**src/rtl/alu_seq_pkg.sv**
```systemverilog
`default_nettype none
// ============================================================================
//  Module      : alu_seq_pkg
//  Description : Shared types for the ALU program sequencer: ALU opcode,
//                8-bit instruction word layout and sequencer FSM states.
//  Revision    : 1.0  initial release
// ============================================================================
package alu_seq_pkg;

    // ALU select driven to the W/B datapath
    typedef enum logic [1:0] {
        ALU_ADD = 2'd0,
        ALU_SUB = 2'd1,
        ALU_MUL = 2'd2,
        ALU_DIV = 2'd3
    } alu_op_e;

    // Instruction word, MSB first: {halt, rpt[2:0], load_w, cnt, op[1:0]}
    typedef struct packed {
        logic       halt;
        logic [2:0] rpt;
        logic       load_w;
        logic       cnt;
        alu_op_e    op;
    } alu_instr_t;

    // Sequencer FSM states
    typedef enum logic [1:0] {
        S_IDLE = 2'd0,
        S_RUN  = 2'd1,
        S_DONE = 2'd2
    } seq_state_e;

endpackage
`default_nettype wire

```
**src/rtl/alu_seq_prog_mem.sv**
```systemverilog
`default_nettype none
// ============================================================================
//  Module      : alu_seq_prog_mem
//  Description : DEPTH x instruction register array. Synchronous write,
//                combinational read, synchronous clear on reset.
//  Revision    : 1.0  initial release
// ============================================================================
module alu_seq_prog_mem
    import alu_seq_pkg::*;
#(
    parameter int DEPTH = 16
) (
    input  logic                     clk,
    input  logic                     reset,
    input  logic                     i_we,
    input  logic [$clog2(DEPTH)-1:0] i_waddr,
    input  alu_instr_t               i_wdata,
    input  logic [$clog2(DEPTH)-1:0] i_raddr,
    output alu_instr_t               o_rdata
);

    alu_instr_t r_mem [DEPTH];

    // Store update: reset wipes every word, otherwise write the addressed word
    always_ff @(posedge clk) begin
        if (reset) begin
            for (int i = 0; i < DEPTH; i++) begin
                r_mem[i] <= '0;
            end
        end else if (i_we) begin
            r_mem[i_waddr] <= i_wdata;
        end
    end

    assign o_rdata = r_mem[i_raddr];

endmodule
`default_nettype wire

```
**src/rtl/alu_program_sequencer.sv**
```systemverilog
`default_nettype none
// ============================================================================
//  Module      : alu_program_sequencer
//  Description : Loadable-program controller for the W/B accumulator ALU.
//                Steps through the instruction store on start, holding each
//                instruction rpt+1 cycles, and pulses done after a halt
//                instruction or the last store word.
//  Revision    : 1.0  initial release
// ============================================================================
module alu_program_sequencer
    import alu_seq_pkg::*;
#(
    parameter int DEPTH = 16
) (
    input  logic                     clk,
    input  logic                     reset,
    input  logic                     i_prog_we,
    input  logic [$clog2(DEPTH)-1:0] i_prog_addr,
    input  logic [7:0]               i_prog_data,
    input  logic                     i_start,
    output logic [1:0]               o_op,
    output logic                     o_cnt,
    output logic                     o_load_w,
    output logic                     o_busy,
    output logic                     o_done,
    output logic                     o_wr_reject
);

    localparam int            AW        = $clog2(DEPTH);
    localparam logic [AW-1:0] C_LAST_PC = AW'(DEPTH - 1);

    seq_state_e    r_state;
    seq_state_e    w_state_next;
    logic [AW-1:0] r_pc;
    logic [AW-1:0] w_pc_next;
    logic [2:0]    r_rpt_cnt;
    logic [2:0]    w_rpt_next;
    logic          r_wr_reject;
    logic          w_mem_we;
    logic          w_last_rep;
    alu_instr_t    w_cur;

    // Writes only land while idle; a run always sees a stable program
    assign w_mem_we = i_prog_we && (r_state == S_IDLE);

    alu_seq_prog_mem #(
        .DEPTH (DEPTH)
    ) u_prog_mem (
        .clk     (clk),
        .reset   (reset),
        .i_we    (w_mem_we),
        .i_waddr (i_prog_addr),
        .i_wdata (alu_instr_t'(i_prog_data)),
        .i_raddr (r_pc),
        .o_rdata (w_cur)
    );

    assign w_last_rep = (r_rpt_cnt == w_cur.rpt);

    // State, program counter and repeat counter registers
    always_ff @(posedge clk) begin
        if (reset) begin
            r_state   <= S_IDLE;
            r_pc      <= '0;
            r_rpt_cnt <= '0;
        end else begin
            r_state   <= w_state_next;
            r_pc      <= w_pc_next;
            r_rpt_cnt <= w_rpt_next;
        end
    end

    // Next-state sequencing and control decode
    always_comb begin
        w_state_next = r_state;
        w_pc_next    = r_pc;
        w_rpt_next   = r_rpt_cnt;
        o_op         = 2'd0;
        o_cnt        = 1'b0;
        o_load_w     = 1'b0;
        o_busy       = 1'b0;
        o_done       = 1'b0;
        case (r_state)
            S_IDLE: begin
                if (i_start) begin
                    w_state_next = S_RUN;
                    w_pc_next    = '0;
                    w_rpt_next   = '0;
                end
            end
            S_RUN: begin
                o_op     = w_cur.op;
                o_cnt    = w_cur.cnt;
                o_load_w = w_cur.load_w;
                o_busy   = 1'b1;
                if (w_last_rep) begin
                    w_rpt_next = '0;
                    // Halt and the last store word both end the run; pc never wraps
                    if (w_cur.halt || (r_pc == C_LAST_PC)) begin
                        w_state_next = S_DONE;
                    end else begin
                        w_pc_next = r_pc + 1'b1;
                    end
                end else begin
                    w_rpt_next = r_rpt_cnt + 3'd1;
                end
            end
            S_DONE: begin
                o_busy       = 1'b1;
                o_done       = 1'b1;
                w_state_next = S_IDLE;
            end
            default: begin
                w_state_next = S_IDLE;
            end
        endcase
    end

    // Flag program writes attempted while busy, one cycle after the strobe
    always_ff @(posedge clk) begin
        if (reset) begin
            r_wr_reject <= 1'b0;
        end else begin
            r_wr_reject <= i_prog_we && (r_state != S_IDLE);
        end
    end

    assign o_wr_reject = r_wr_reject;

endmodule
`default_nettype wire

```
**config.mk**
```make
export PLATFORM = ihp-sg13g2
export DESIGN_NAME = alu_program_sequencer
export DESIGN_NICKNAME = d
export VERILOG_FILES = /design/src/rtl/alu_seq_pkg.sv /design/src/rtl/alu_seq_prog_mem.sv /design/src/rtl/alu_program_sequencer.sv
export SDC_FILE = /design/constraint.sdc
export NUM_CORES = 1
export LEC_CHECK = 0
export BUFFER_PORTS_ARGS = -buffer_cell sg13g2_buf_4
export CORE_MARGIN = 25
export CORE_UTILIZATION = 45
export CTS_CLUSTER_SIZE = 8
export DETAILED_ROUTE_END_ITERATION = 10
export HOLD_SLACK_MARGIN = 0.12
export PLACE_DENSITY = 0.65
export SETUP_SLACK_MARGIN = 0.15
export SLEW_MARGIN = 25
export SYNTH_ARGS = -nofsm -noshare
export SYNTH_HDL_FRONTEND = slang
export SYNTH_SLANG_ARGS = --single-unit
```
**constraint.sdc**
```tcl
create_clock -name clk -period 1.5 [get_ports clk]
set_input_delay 0.45 -clock clk [delete_from_list [all_inputs] [get_ports clk]]
set_output_delay 0.45 -clock clk [all_outputs]
set_load 0.05 [all_outputs]
```
Word-level counts from Yosys, hierarchy flattened:

Memory sizes are Yosys's and may differ from the RTL's. A register that Yosys moved wholly into a read port is not among the register bits.
Index checks and enable logic that the tools add are counted.

* memories: 1
* output and inout port bits: 7
* RAM bits: 128
* register bits after elaboration: 10

* equal/unequal tests: 8
* add/subtract/negate cells: 2
* reductions and logical operators: 11
* mux-type cells: 26

Memories
* u_prog_mem.r_mem: depth 16, bits a word 8, rd ports 1, clocked after Yosys merged registers in 1, write ports 16, line alu_seq_prog_mem.sv:22 `alu_instr_t r_mem [DEPTH];`

Operators with widths (count)
* $mux 4: 6
* $mux 1: 10
* $mux 2: 4
* $mux 8: 1
* $ne 2x2->1 const B: 4
* $pmux 4 s2: 1
* $reduce_or 8->1: 1
* $mux 3: 2
* $pmux 3 s2: 1
* $add 4x1->4 const B: 1
* $eq 4x4->1 const B: 1
* $pmux 2 s2: 1
* $reduce_and 4->1: 1
* $reduce_bool 2->1: 2
* $add 3x1->3 const B: 1
* $eq 3x3->1: 1
* $reduce_and 3->1: 1
* $eq 2x1->1 const B: 1
* $eq 2x2->1 const B: 1
* $logic_and 1x1->1: 2
* $logic_not 2->1: 1
* $reduce_and 2->1: 1
* $reduce_or 2->1: 1
* $logic_or 1x1->1: 1

Depth between registers and ports, before layout:

Gate-level depths: netlist of the first run.

* depth after elaboration: 7
* gate-level depth with buffers: 10

By module:

A second synthesis of the first run with hierarchy kept.

* cell total of the unflattened synthesis: 607
* area total of the unflattened synthesis: 13371.4 µm²

Modules (own cells, without submodules)
* alu_seq_prog_mem: seq. area each 6270.6 µm², cells each 530, area each 12262.9 µm², instances 1
* alu_program_sequencer: seq. area each 489.9 µm², cells each 77, area each 1108.4 µm², instances 1

Worst setup path before layout of the first run:

No wires, ideal clock.

* path type: register to output
* start point: register (tool-made name)
* end point: output o_load_w
* buffers on the path: 3
* data required time: 1.050 ns
* arrival: 1.240 ns
* cell stages (with the launch flop): 7
* slack: -0.190 ns
* cell sequence: dfrbpq_1 > buf_16 > buf_8 > buf_2 > mux4_1 > mux4_1 > and2_1

RTL lines
* to (decl): line alu_program_sequencer.sv:23 `output logic o_load_w,`

==> summary.txt, run 1 <==
Global route
  • Total track usage: 0.06977
  • Grt ovf: 0
  • Metal2 Track Usage GR: 0.1802
  • Largest net degree at the start of global routing: 17
  • First-pass GRT wire length: 40330 microns
  • Vias in the first global route: 5699
  • Global routing usage on Metal4: 0.001122
  • Initial antenna violation count: 0
  • Top Usage Layer GRT: Metal2
  • Metal3 Track Usage GR: 0.1058

Power
  • Worst IR Drop VDD: 12.52 mV
  • Leak pwr: 879.6 nW
  • Power Density: 599.1 mW/mm^2

Routing
  • Drt first-iter violations: 233
  • Final ANT Viol Nets: 0
  • DRC viols: 0
  • Vias per Instance: 5.697
  • Wire per inst: 26.73 microns
  • Via count: 5509
  • Drt total wl: 25850 microns
  • Router iterations before antenna repair: 4

Die
  • Die Height: 223.2 microns
  • Die Area: 0.04984 sq mm
  • Tap cell count: 0
  • Floorplan core area: 0.02939 sq mm
  • Starting density of the core: 0.4595
  • Die X: 223.2 microns
  • # rows: 45
  • IO Count: 23

Synth
  • Library cells used by synthesis: 31
  • Count leader, synth: nand2_1
  • Synthesized flop and latch total: 142
  • Sequential area share after synthesis: 0.5150
  • Top cells by count, synth: nand2_1, dfrbpq_1, o21ai_1
  • Mean Syn Cell Area: 19.55 sq um
  • Mapped Area: 0.01351 sq mm
  • Most used DFF post-synth: dfrbpq_1
  • Gate Count Post-Synth: 691
  • Yosys warns: 1
  • Area leader, netlist: dfrbpq_1
  • Area contributors post-synth: dfrbpq_1, mux4_1, nand2_1
  • Post-synth top area share: 0.5150

Clock tree
  • Clock-pin slew on the worst setup and hold paths: 0.03 ns
  • CTS tree: done
  • Clock sink total: 142
  • CTS Buffer Depth: 3
  • Worst-Skew Late Latency: 0.37 ns
  • CTS HTree Levels: 5
  • CTS root buf: buf_8
  • Number of CTS-inserted buffers: 49

Final layout
  • Area delta synth->final: 27.49%
  • Layout cell share with drive strength beyond 1: 0.1934
  • Fill cells: 1529
  • Antenna cells: 0
  • Fin util: 0.5858
  • Post-route non-filler standard cell count: 967
  • Final nets: 971
  • Design Area, Final: 0.01722 sq mm

Timing
  • Worst hold slack: 0.2695 ns
  • Max-fanout violation count: 1
  • Final Hold Viols: 0
  • Unrepaired setup endpoints after global routing: yes
  • Clock skew: 0.007102 ns
  • Final Worst Setup Slack: -0.3634 ns
  • Tcrit/Tclk final: 1.242
  • Max Slew Vio Count: 0
  • Min Tclk post-route: 1.863 ns
  • Final setup viols: 17
  • Actual slew at the worst max-slew pin: 0.2893 ns
  • Fmax: 536.6 MHz
  • Worst slew margin: 0.8846

Worst setup path
  • Kind of critical path: reg2out
  • Worst EP arrival: 1.41 ns
  • Crit end category: output port
  • CP required: 1.05 ns
  • Critical Path Source Type: flop
  • CP max FO: 8

Placement
  • IO Port Bufs: 22
  • Hpwl dp: 19180 microns
  • GPL Wtd Cong: 0.4776
  • Placed instance area: 0.01550 sq mm
  • Dpl cells: 898

Status
  • Status: finished, violations left
  • Failing checks: fanout limit, setup timing

Flow run
  • MaxCap Viol Count: 0

Min path
  • Worst Hold Class: in2reg
[kinds of logic (layout without fill, tap and decap cells)]
kind of cell / after synthesis / in the layout / synth area share
flops: 142 / 142 / 0.5150
xor+xnor: 3 / 3 / 0.003224
other cells: 1 / 142 / 0.0005373
simple gates: 277 / 277 / 0.1678
buf+inv: 73 / 208 / 0.06220
compound gates: 97 / 97 / 0.06636
mux: 98 / 98 / 0.1848
[timing repair]
item	CTS	global route
setup buffers	6	0
setup endpoints to repair	19	77
pin swaps	5	6
resized for setup	10	8
hold buffers	0	0
[cells in the final DEF (no fill, tap or decap), types with 3 or more instances in the layout]
cell	n
nand2_1	150
tiehi	142
dfrbpq_1	140
o21ai_1	90
mux2_1	62
buf_8	59
nor2b_1	49
buf_1	45
buf_4	41
mux4_1	36
buf_2	25
inv_1	19
nand2_2	17
buf_16	17
nor2_2	10
nand3_1	9
nand2b_1	8
nor2_1	8
and2_2	4
nor3_2	4
and2_1	4
a21oi_1	4
xnor2_1	3
nand3b_1	3
[final timing paths]
path | cells after the start | startpoint | to | slack (ns)
max | 5 | flop | o_load_w | -0.36
min | 3 | i_prog_data[4] | u_prog_mem.r_mem[13][4] | 0.27
max reg2reg | 10 | flop | r_state[0] | -0.07
min reg2reg | 2 | u_prog_mem.r_mem[13][4] | u_prog_mem.r_mem[13][4] | 0.29
[where the power goes]
group          internal [mW]  total, mW  switching [mW]
Combinational          0.240      0.515           0.275
Clock                   3.19       4.58            1.39
Sequential              5.20       5.22          0.0212
[registers in the layout (all words and copies together), names as in the netlist, named ones only]
signal / flops
o_wr_reject: 1
u_prog_mem.r_mem: 128
r_pc: 4
r_rpt_cnt: 3
r_state: 2
[metrics by stage]
stage | power, mW | setup slack [ns] | setup TNS [ns]
final | 10.32 | -0.3634 | -2.165
after global routing | 10.59 | -0.4552 | -3.813
after CTS | 10.34 | -0.3945 | -2.056
after detailed placement | 5.746 | -0.09474 | -4.716
after global placement | 5.737 | -0.08058 | -2.963
after floorplan | 5.600 | 0.07405 | 0
[cell type report]
type,instances,area [sq um],area share
tie,142,1031,0.05985
sequential,142,6960,0.4042
clock inverter,14,76.20,0.004426
timing repair buffer,138,1807,0.1050
inverter,7,45.36,0.002634
multi-input combinational,475,5795,0.3366
clock buffer,49,1504,0.08736
[critical path, cell delays in order, from the launching register on]
cell and delay, ns:
dfrbpq_2 0.23, buf_8 0.13, mux4_1 0.27, mux4_1 0.20
and2_2 0.11, buf_4 0.11
[routing by layer]
metal	vias to the layer above	wire, microns
Metal1	2892	-
Metal2	2509	14400
Metal3	108	10860
Metal4	0	588
Metal5	-	0
Power figures use the tool's default switching activity.
==> run 2, diff against run 1 <==
--- a/config.mk
+++ b/config.mk
@@ -5,6 +5,7 @@
 export SDC_FILE = /design/constraint.sdc
 export NUM_CORES = 1
 export LEC_CHECK = 0
+export ABC_AREA = 1
 export BUFFER_PORTS_ARGS = -buffer_cell sg13g2_buf_4
 export CORE_MARGIN = 25
 export CORE_UTILIZATION = 45
==> summary.txt, run 2 <==
Routing
  • Routed length on Metal4: 889 microns (was 588 microns)
  • Vias per Instance: 5.509 (was 5.697)
  • Drt total wl: 28770 microns (was 25850 microns)
  • Metal3 wire len: 12570 microns (was 10860 microns)
  • Drt first-iter violations: 385 (was 233)
  • Router iterations before antenna repair: 5 (was 4)
  • DRC viols: 0 (unchanged)
  • Wire per inst: 25.14 microns (was 26.73 microns)
  • Wl on Metal2: 15300 microns (was 14400 microns)
  • Final ANT Viol Nets: 0 (unchanged)
  • Via count: 6302 (was 5509)

Die
  • Starting density of the core: 0.4642 (was 0.4595)
  • Tap cell count: 0 (unchanged)
  • Die Height: 220.8 microns (was 223.2 microns)
  • IO Count: 23 (unchanged)
  • Floorplan core area: 0.02826 sq mm (was 0.02939 sq mm)
  • # rows: 44 (was 45)
  • Die Area: 0.04873 sq mm (was 0.04984 sq mm)
  • Die X: 220.8 microns (was 223.2 microns)

Synth
  • Post-synth top area share: 0.5302 (was 0.5150)
  • Sequential area share after synthesis: 0.5302 (was 0.5150)
  • Yosys warns: 1 (unchanged)
  • Mean Syn Cell Area: 15.64 sq um (was 19.55 sq um)
  • Count leader, synth: nand2_1 (unchanged)
  • Gate Count Post-Synth: 839 (was 691)
  • Mapped Area: 0.01312 sq mm (was 0.01351 sq mm)
  • Library cells used by synthesis: 26 (was 31)
  • Top cells by count, synth: nand2_1, dfrbpq_1, o21ai_1 (unchanged)
  • Area leader, netlist: dfrbpq_1 (unchanged)
  • Area contributors post-synth: dfrbpq_1, o21ai_1, nand2_1 (was dfrbpq_1, mux4_1, nand2_1)
  • Most used DFF post-synth: dfrbpq_1 (unchanged)
  • Synthesized flop and latch total: 142 (unchanged)

Placement
  • Hpwl dp: 20960 microns (was 19180 microns)
  • Dpl cells: 1049 (was 898)
  • Placed instance area: 0.01500 sq mm (was 0.01550 sq mm)
  • IO Port Bufs: 22 (unchanged)
  • GPL Wtd Cong: 0.4865 (was 0.4776)
  • Pre-CTS setup slack: -0.3103 ns (was -0.09474 ns)

Clock tree
  • CTS Buffer Depth: 3 (unchanged)
  • Clock-pin slew on the worst setup and hold paths: 0.03 ns (about the same)
  • Number of CTS-inserted buffers: 49 (unchanged)
  • CTS HTree Levels: 5 (unchanged)
  • Worst-Skew Late Latency: 0.37 ns (about the same)
  • CTS root buf: buf_8 (unchanged)
  • Clock sink total: 142 (unchanged)
  • CTS tree: done (unchanged)

Final layout
  • Design Area, Final: 0.01737 sq mm (was 0.01722 sq mm)
  • Most frequent cells in the layout: nand2_1, tiehi, o21ai_1 (was nand2_1, tiehi, dfrbpq_1)
  • Largest registers: u_prog_mem.r_mem x128, r_pc x4, r_rpt_cnt x3 (unchanged)
  • Most flop-heavy register: u_prog_mem.r_mem (unchanged)
  • Fin util: 0.6148 (was 0.5858)
  • Max FFs per register: 128 (unchanged)
  • Commonest non-fill, non-tap cell in the layout: nand2_1 (unchanged)
  • Area delta synth->final: 32.43% (was 27.49%)
  • Layout cell share with drive strength beyond 1: 0.1862 (was 0.1934)
  • Final nets: 1148 (was 971)
  • Post-route non-filler standard cell count: 1144 (was 967)
  • Antenna cells: 0 (unchanged)

Timing
  • Max Slew Vio Count: 0 (unchanged)
  • Actual slew at the worst max-slew pin: 0.2810 ns (was 0.2893 ns)
  • Max-fanout violation count: 1 (unchanged)
  • Fmax: 514.4 MHz (was 536.6 MHz)
  • Final setup viols: 17 (unchanged)
  • Unrepaired setup endpoints after global routing: yes (unchanged)
  • Min Tclk post-route: 1.944 ns (was 1.863 ns)
  • Clock skew: 0.005827 ns (was 0.007102 ns)
  • Fin Setup TNS: -4.061 ns (was -2.165 ns)
  • Worst slew margin: 0.8879 (was 0.8846)
  • Worst hold slack: 0.2530 ns (was 0.2695 ns)
  • Final Hold Viols: 0 (unchanged)
  • Tcrit/Tclk final: 1.296 (was 1.242)
  • Final Worst Setup Slack: -0.4442 ns (was -0.3634 ns)

Status
  • Failing checks: fanout limit, setup timing (unchanged)
  • Status: finished, violations left (unchanged)

Worst setup path
  • Kind of critical path: reg2out (unchanged)
  • Critical Path Source Type: flop (unchanged)
  • CP required: 1.05 ns (about the same)
  • Worst EP arrival: 1.49 ns (was 1.41 ns)
  • Crit end category: output port (unchanged)
  • CP max FO: 7 (was 8)

Power
  • Leak pwr: 796.5 nW (was 879.6 nW)
  • Clk pwr share: 0.381 (was 0.444)
  • Net Switching: 2.602 mW (was 1.685 mW)
  • Reg power frac: 0.443 (was 0.506)
  • Comb power frac: 0.176 (was 0.050)
  • P_int: 9.440 mW (was 8.630 mW)
  • Worst IR Drop VDD: 10.31 mV (was 12.52 mV)
  • Total power: 12.04 mW (was 10.32 mW)
  • Power Density: 693.1 mW/mm^2 (was 599.1 mW/mm^2)
  • Net Sw Frac: 0.2161 (was 0.1634)

Flow run
  • MaxCap Viol Count: 0 (unchanged)

Global route
  • Grt ovf: 0 (unchanged)
  • Vias in the first global route: 6362 (was 5699)
  • First-pass GRT wire length: 43800 microns (was 40330 microns)
  • Total track usage: 0.07948 (was 0.06977)
  • Initial antenna violation count: 0 (unchanged)
  • Largest net degree at the start of global routing: 17 (unchanged)

Min path
  • Worst Hold Class: in2reg (unchanged)
## run 2: cell types whose count changed after synthesis, sizes merged, moves of 3 or more
cell / previous run / this run
nand3: 9 / 96
nand2b: 9 / 84
mux2: 62 / 0
o21ai: 90 / 140
nor2b: 51 / 4
inv: 7 / 53
mux4: 36 / 0
a21oi: 5 / 39
nand2: 167 / 191
buf: 66 / 43
nor2: 18 / 30
and2: 8 / 1
nand3b: 3 / 10
nor3: 6 / 3
## run 2: worst paths after layout
path	cells past startpoint	slack, ns	end	from
worst max-delay path	10	-0.44	o_load_w	flop
worst min-delay path	3	0.25	o_wr_reject	i_prog_we
worst max register to register	18	-0.22	r_state[0]	flop
worst min register to register	2	0.29	u_prog_mem.r_mem[5][6]	u_prog_mem.r_mem[5][6]
## run 2: power groups by stage
stage	registers [mW]	logic [mW]	clock network, mW
6_report	5.33	2.12	4.59
5_1_grt	5.34	2.30	4.80
4_1_cts	5.33	2.02	4.61
3_5_place_dp	5.38	1.76	0
3_3_place_gp	5.38	1.75	0
2_1_floorplan	5.35	1.30	0
## run 2: cell type report
class | instances | area, sq um
Fill cell | 1501 | 10890
Sequential cell | 142 | 6962
Multi-Input combinational cell | 600 | 5391
Timing Repair Buffer | 144 | 2077
Clock buffer | 49 | 1504
Tie cell | 142 | 1031
Inverter | 53 | 333.9
Clock inverter | 14 | 76.20
## run 2: layer usage
metal,GRT usage,up-vias,share of wire
Metal1,-,3327,-
Metal2,0.1978,2849,0.53
Metal3,0.1269,124,0.44
Metal4,0.0007263,2,0.031
Metal5,0,-,0.00035
## run 2: logic make-up (layout without fill, tap and decap cells)
| family | count (synthesis) | after routing | synth area share |
|---|---|---|---|
| AO/OA/AOI/OAI | 179 | 179 | 0.1238 |
| XOR/XNOR | 1 | 1 | 0.001106 |
| buffers and inverters | 96 | 260 | 0.07219 |
| flip-flops | 142 | 142 | 0.5302 |
| other | 1 | 142 | 0.0005532 |
| AND/OR/NAND/NOR | 420 | 420 | 0.2722 |
## run 2: timing repair
| item | 4_1_cts | 5_1_grt |
|---|---|---|
| endpoints found under the setup margin | 19 | 134 |
| hold buffers | 0 | 0 |
| setup buffers | 12 | 20 |
| resized for setup | 34 | 23 |
| pin swaps | 20 | 63 |
## run 2: critical path: stages, from the launching register on
cell and delay, ns:
dfrbpq_2 0.20, buf_8 0.09, buf_2 0.12, buf_1 0.10
nand2b_1 0.04, nand3_1 0.08, nand3_1 0.06, nand3_1 0.12
buf_4 0.11, a21oi_2 0.09, buf_8 0.11
==> run 3, diff against run 2 <==
--- a/config.mk
+++ b/config.mk
@@ -13,6 +13,7 @@
 export DETAILED_ROUTE_END_ITERATION = 10
 export HOLD_SLACK_MARGIN = 0.12
 export PLACE_DENSITY = 0.65
+export REMOVE_ABC_BUFFERS = 1
 export SETUP_SLACK_MARGIN = 0.15
 export SLEW_MARGIN = 25
 export SYNTH_ARGS = -nofsm -noshare
==> constraint.sdc (replaced) <==
create_clock -name clk -period 1.5 [get_ports clk]
set_input_delay 0.225 -clock clk [delete_from_list [all_inputs] [get_ports clk]]
set_output_delay 0.225 -clock clk [all_outputs]
set_load 0.05 [all_outputs]
==> summary.txt, run 3 (synthesis results as in run 2) <==
Worst setup path
  • Critical Path Source Type: flop (unchanged)
  • Crit end category: output port (unchanged)
  • Crit-path slowest cell: dfrbpq_2 (unchanged)
  • Max stage delay on crit path: 0.21 ns (was 0.20 ns)
  • CP required: 1.27 ns (was 1.05 ns)
  • Worst EP arrival: 1.49 ns (about the same)
  • Kind of critical path: reg2out (unchanged)
  • CP max FO: 8 (was 7)
  • Crit-path cells: buf_16, inv_16, buf_16, buf_16, buf_1, nand2b_1, nand3_1, nand3_1, nand3_1, a21oi_2, buf_8 (was buf_8, buf_2, buf_1, nand2b_1, nand3_1, nand3_1, nand3_1, buf_4, a21oi_2, buf_8)

Flow run
  • MaxCap Viol Count: 0 (unchanged)

Timing
  • Fmax: 583.5 MHz (was 514.4 MHz)
  • Final Worst Setup Slack: -0.2139 ns (was -0.4442 ns)
  • Clock skew: 0.007179 ns (was 0.005827 ns)
  • Tcrit/Tclk final: 1.143 (was 1.296)
  • Unrepaired setup endpoints after global routing: yes (unchanged)
  • Final Hold Viols: 0 (unchanged)
  • Max-fanout violation count: 1 (unchanged)
  • Final setup viols: 14 (was 17)
  • Max Slew Vio Count: 0 (unchanged)
  • Worst slew margin: 0.8786 (was 0.8879)
  • Actual slew at the worst max-slew pin: 0.3044 ns (was 0.2810 ns)
  • Min Tclk post-route: 1.714 ns (was 1.944 ns)

Routing
  • Via count: 6328 (was 6302)
  • Drt first-iter violations: 376 (was 385)
  • DRC viols: 0 (unchanged)
  • Drt total wl: 28870 microns (was 28770 microns)
  • Final ANT Viol Nets: 0 (unchanged)
  • Wire per inst: 25.33 microns (was 25.14 microns)
  • Router iterations before antenna repair: 4 (was 5)
  • Vias per Instance: 5.551 (was 5.509)

Global route
  • First-pass GRT wire length: 44680 microns (was 43800 microns)
  • Vias in the first global route: 6646 (was 6362)
  • Total track usage: 0.08128 (was 0.07948)
  • Largest net degree at the start of global routing: 17 (unchanged)
  • Grt ovf: 0 (unchanged)
  • Initial antenna violation count: 0 (unchanged)

Final layout
  • Final nets: 1144 (was 1148)
  • Antenna cells: 0 (unchanged)
  • Commonest non-fill, non-tap cell in the layout: nand2_1 (unchanged)
  • Max FFs per register: 128 (unchanged)
  • Multi-input logic area: 0.005289 sq mm (was 0.005391 sq mm)
  • Fill cells: 1504 (was 1501)
  • Most frequent cells in the layout: nand2_1, tiehi, o21ai_1 (unchanged)
  • Area delta synth->final: 30.92% (was 32.43%)
  • Post-route non-filler standard cell count: 1140 (was 1144)
  • Largest registers: u_prog_mem.r_mem x128, r_pc x4, r_rpt_cnt x3 (unchanged)
  • Storage element area: 0.006962 sq mm (unchanged)
  • Layout cell share with drive strength beyond 1: 0.1702 (was 0.1862)
  • Most flop-heavy register: u_prog_mem.r_mem (unchanged)

Clock tree
  • Number of CTS-inserted buffers: 49 (unchanged)
  • CTS root buf: buf_8 (unchanged)
  • CTS tree: done (unchanged)
  • Clock-pin slew on the worst setup and hold paths: 0.02 ns (was 0.03 ns)
  • Clock sink total: 142 (unchanged)
  • CTS HTree Levels: 5 (unchanged)
  • Worst-Skew Late Latency: 0.37 ns (about the same)
  • CTS Buffer Depth: 3 (unchanged)

Die
  • Die Area: 0.04873 sq mm (unchanged)
  • Floorplan core area: 0.02826 sq mm (unchanged)
  • # rows: 44 (unchanged)
  • Tap cell count: 0 (unchanged)
  • Starting density of the core: 0.4642 (unchanged)
  • IO Count: 23 (unchanged)
  • Die X: 220.8 microns (unchanged)
  • Die Height: 220.8 microns (unchanged)

Power
  • Worst IR Drop VDD: 10.38 mV (was 10.31 mV)
  • Total power: 11.84 mW (was 12.04 mW)
  • Leak pwr: 804.5 nW (was 796.5 nW)
  • Power Density: 689.3 mW/mm^2 (was 693.1 mW/mm^2)

Placement
  • GPL Wtd Cong: 0.4742 (was 0.4865)
  • Dpl cells: 1045 (was 1049)
  • Hpwl dp: 20920 microns (was 20960 microns)
  • IO Port Bufs: 22 (unchanged)

Status
  • Failing checks: fanout limit, setup timing (unchanged)
  • Status: finished, violations left (unchanged)

Min path
  • Worst Hold Class: in2reg (unchanged)
## run 3: changes by cell type in the layout (fill, tap and decap cells not counted), moves of 2 or more
cell | previous run | this run
a21oi_2 | 26 | 12
nand2_1 | 166 | 168
buf_2 | 23 | 19
nor2_2 | 17 | 11
buf_8 | 56 | 60
a21oi_1 | 13 | 27
buf_16 | 27 | 20
buf_4 | 27 | 37
buf_1 | 60 | 47
dlygate4sd3_1 | 0 | 6
nor2_1 | 13 | 19
nand2_2 | 25 | 23
## run 3: worst paths after layout
| check | from | to | slack (ns) | cells after the start |
|---|---|---|---|---|
| setup / recovery | flop | o_load_w | -0.21 | 11 |
| hold / removal | i_prog_data[3] | u_prog_mem.r_mem[0][3] | 0.17 | 3 |
| setup reg to reg | flop | r_pc[2] | -0.04 | 16 |
| hold reg to reg | u_prog_mem.r_mem[4][7] | u_prog_mem.r_mem[4][7] | 0.28 | 2 |
## run 3: worst max-delay path: cells and delay by family (launching register included)
kind | cells | cell delay [ns]
buffers and inverters | 6 | 0.46
and+or+nand+nor | 4 | 0.32
DFF | 1 | 0.21
AOI/OAI and AO/OA | 1 | 0.12
## run 3: power breakdown
| part | internal, mW | switching [mW] |
|---|---|---|
| clock network | 3.19 | 1.38 |
| logic | 0.828 | 1.10 |
| registers | 5.28 | 0.0585 |
## run 3: area by class of cell
class / instances / area share
clock buffer: 49 / 0.08757
clock inverter: 14 / 0.004436
multi-input combinational: 600 / 0.3079
sequential: 142 / 0.4053
tie: 142 / 0.06000
inverter: 53 / 0.02028
timing repair buffer: 140 / 0.1145
## run 3: timing repair
action,in CTS,in global routing
resized for setup,50,21
hold endpoints to repair,9,0
setup buffers,11,15
pin swaps,9,11
setup endpoints to repair,79,138
hold buffers,6,0
## run 3: routing by layer
layer / up-vias / routed length [microns] / GRT usage
Metal5: - / 23 / 0
Metal4: 5 / 1131 / 0.004540
Metal3: 166 / 12810 / 0.1315
Metal2: 2833 / 14910 / 0.1963
Metal1: 3324 / - / -
## run 3: metrics by stage
step                hold slack [ns]  worst slack [ns]  utilization  setup TNS [ns]  cell area [sq um]
finish                       0.1660           -0.2139       0.6078          -1.127              17180
global route                 0.1573           -0.3306       0.6078          -3.728              17180
CTS                          0.1516           -0.2432       0.5955          -1.275              16830
detailed placement           0.2790          -0.08149       0.5190         -0.7520              14670
global placement             0.2750          -0.01086       0.5190        -0.02284              14670
floorplan                    0.2657           -0.5599            -          -8.688              13520
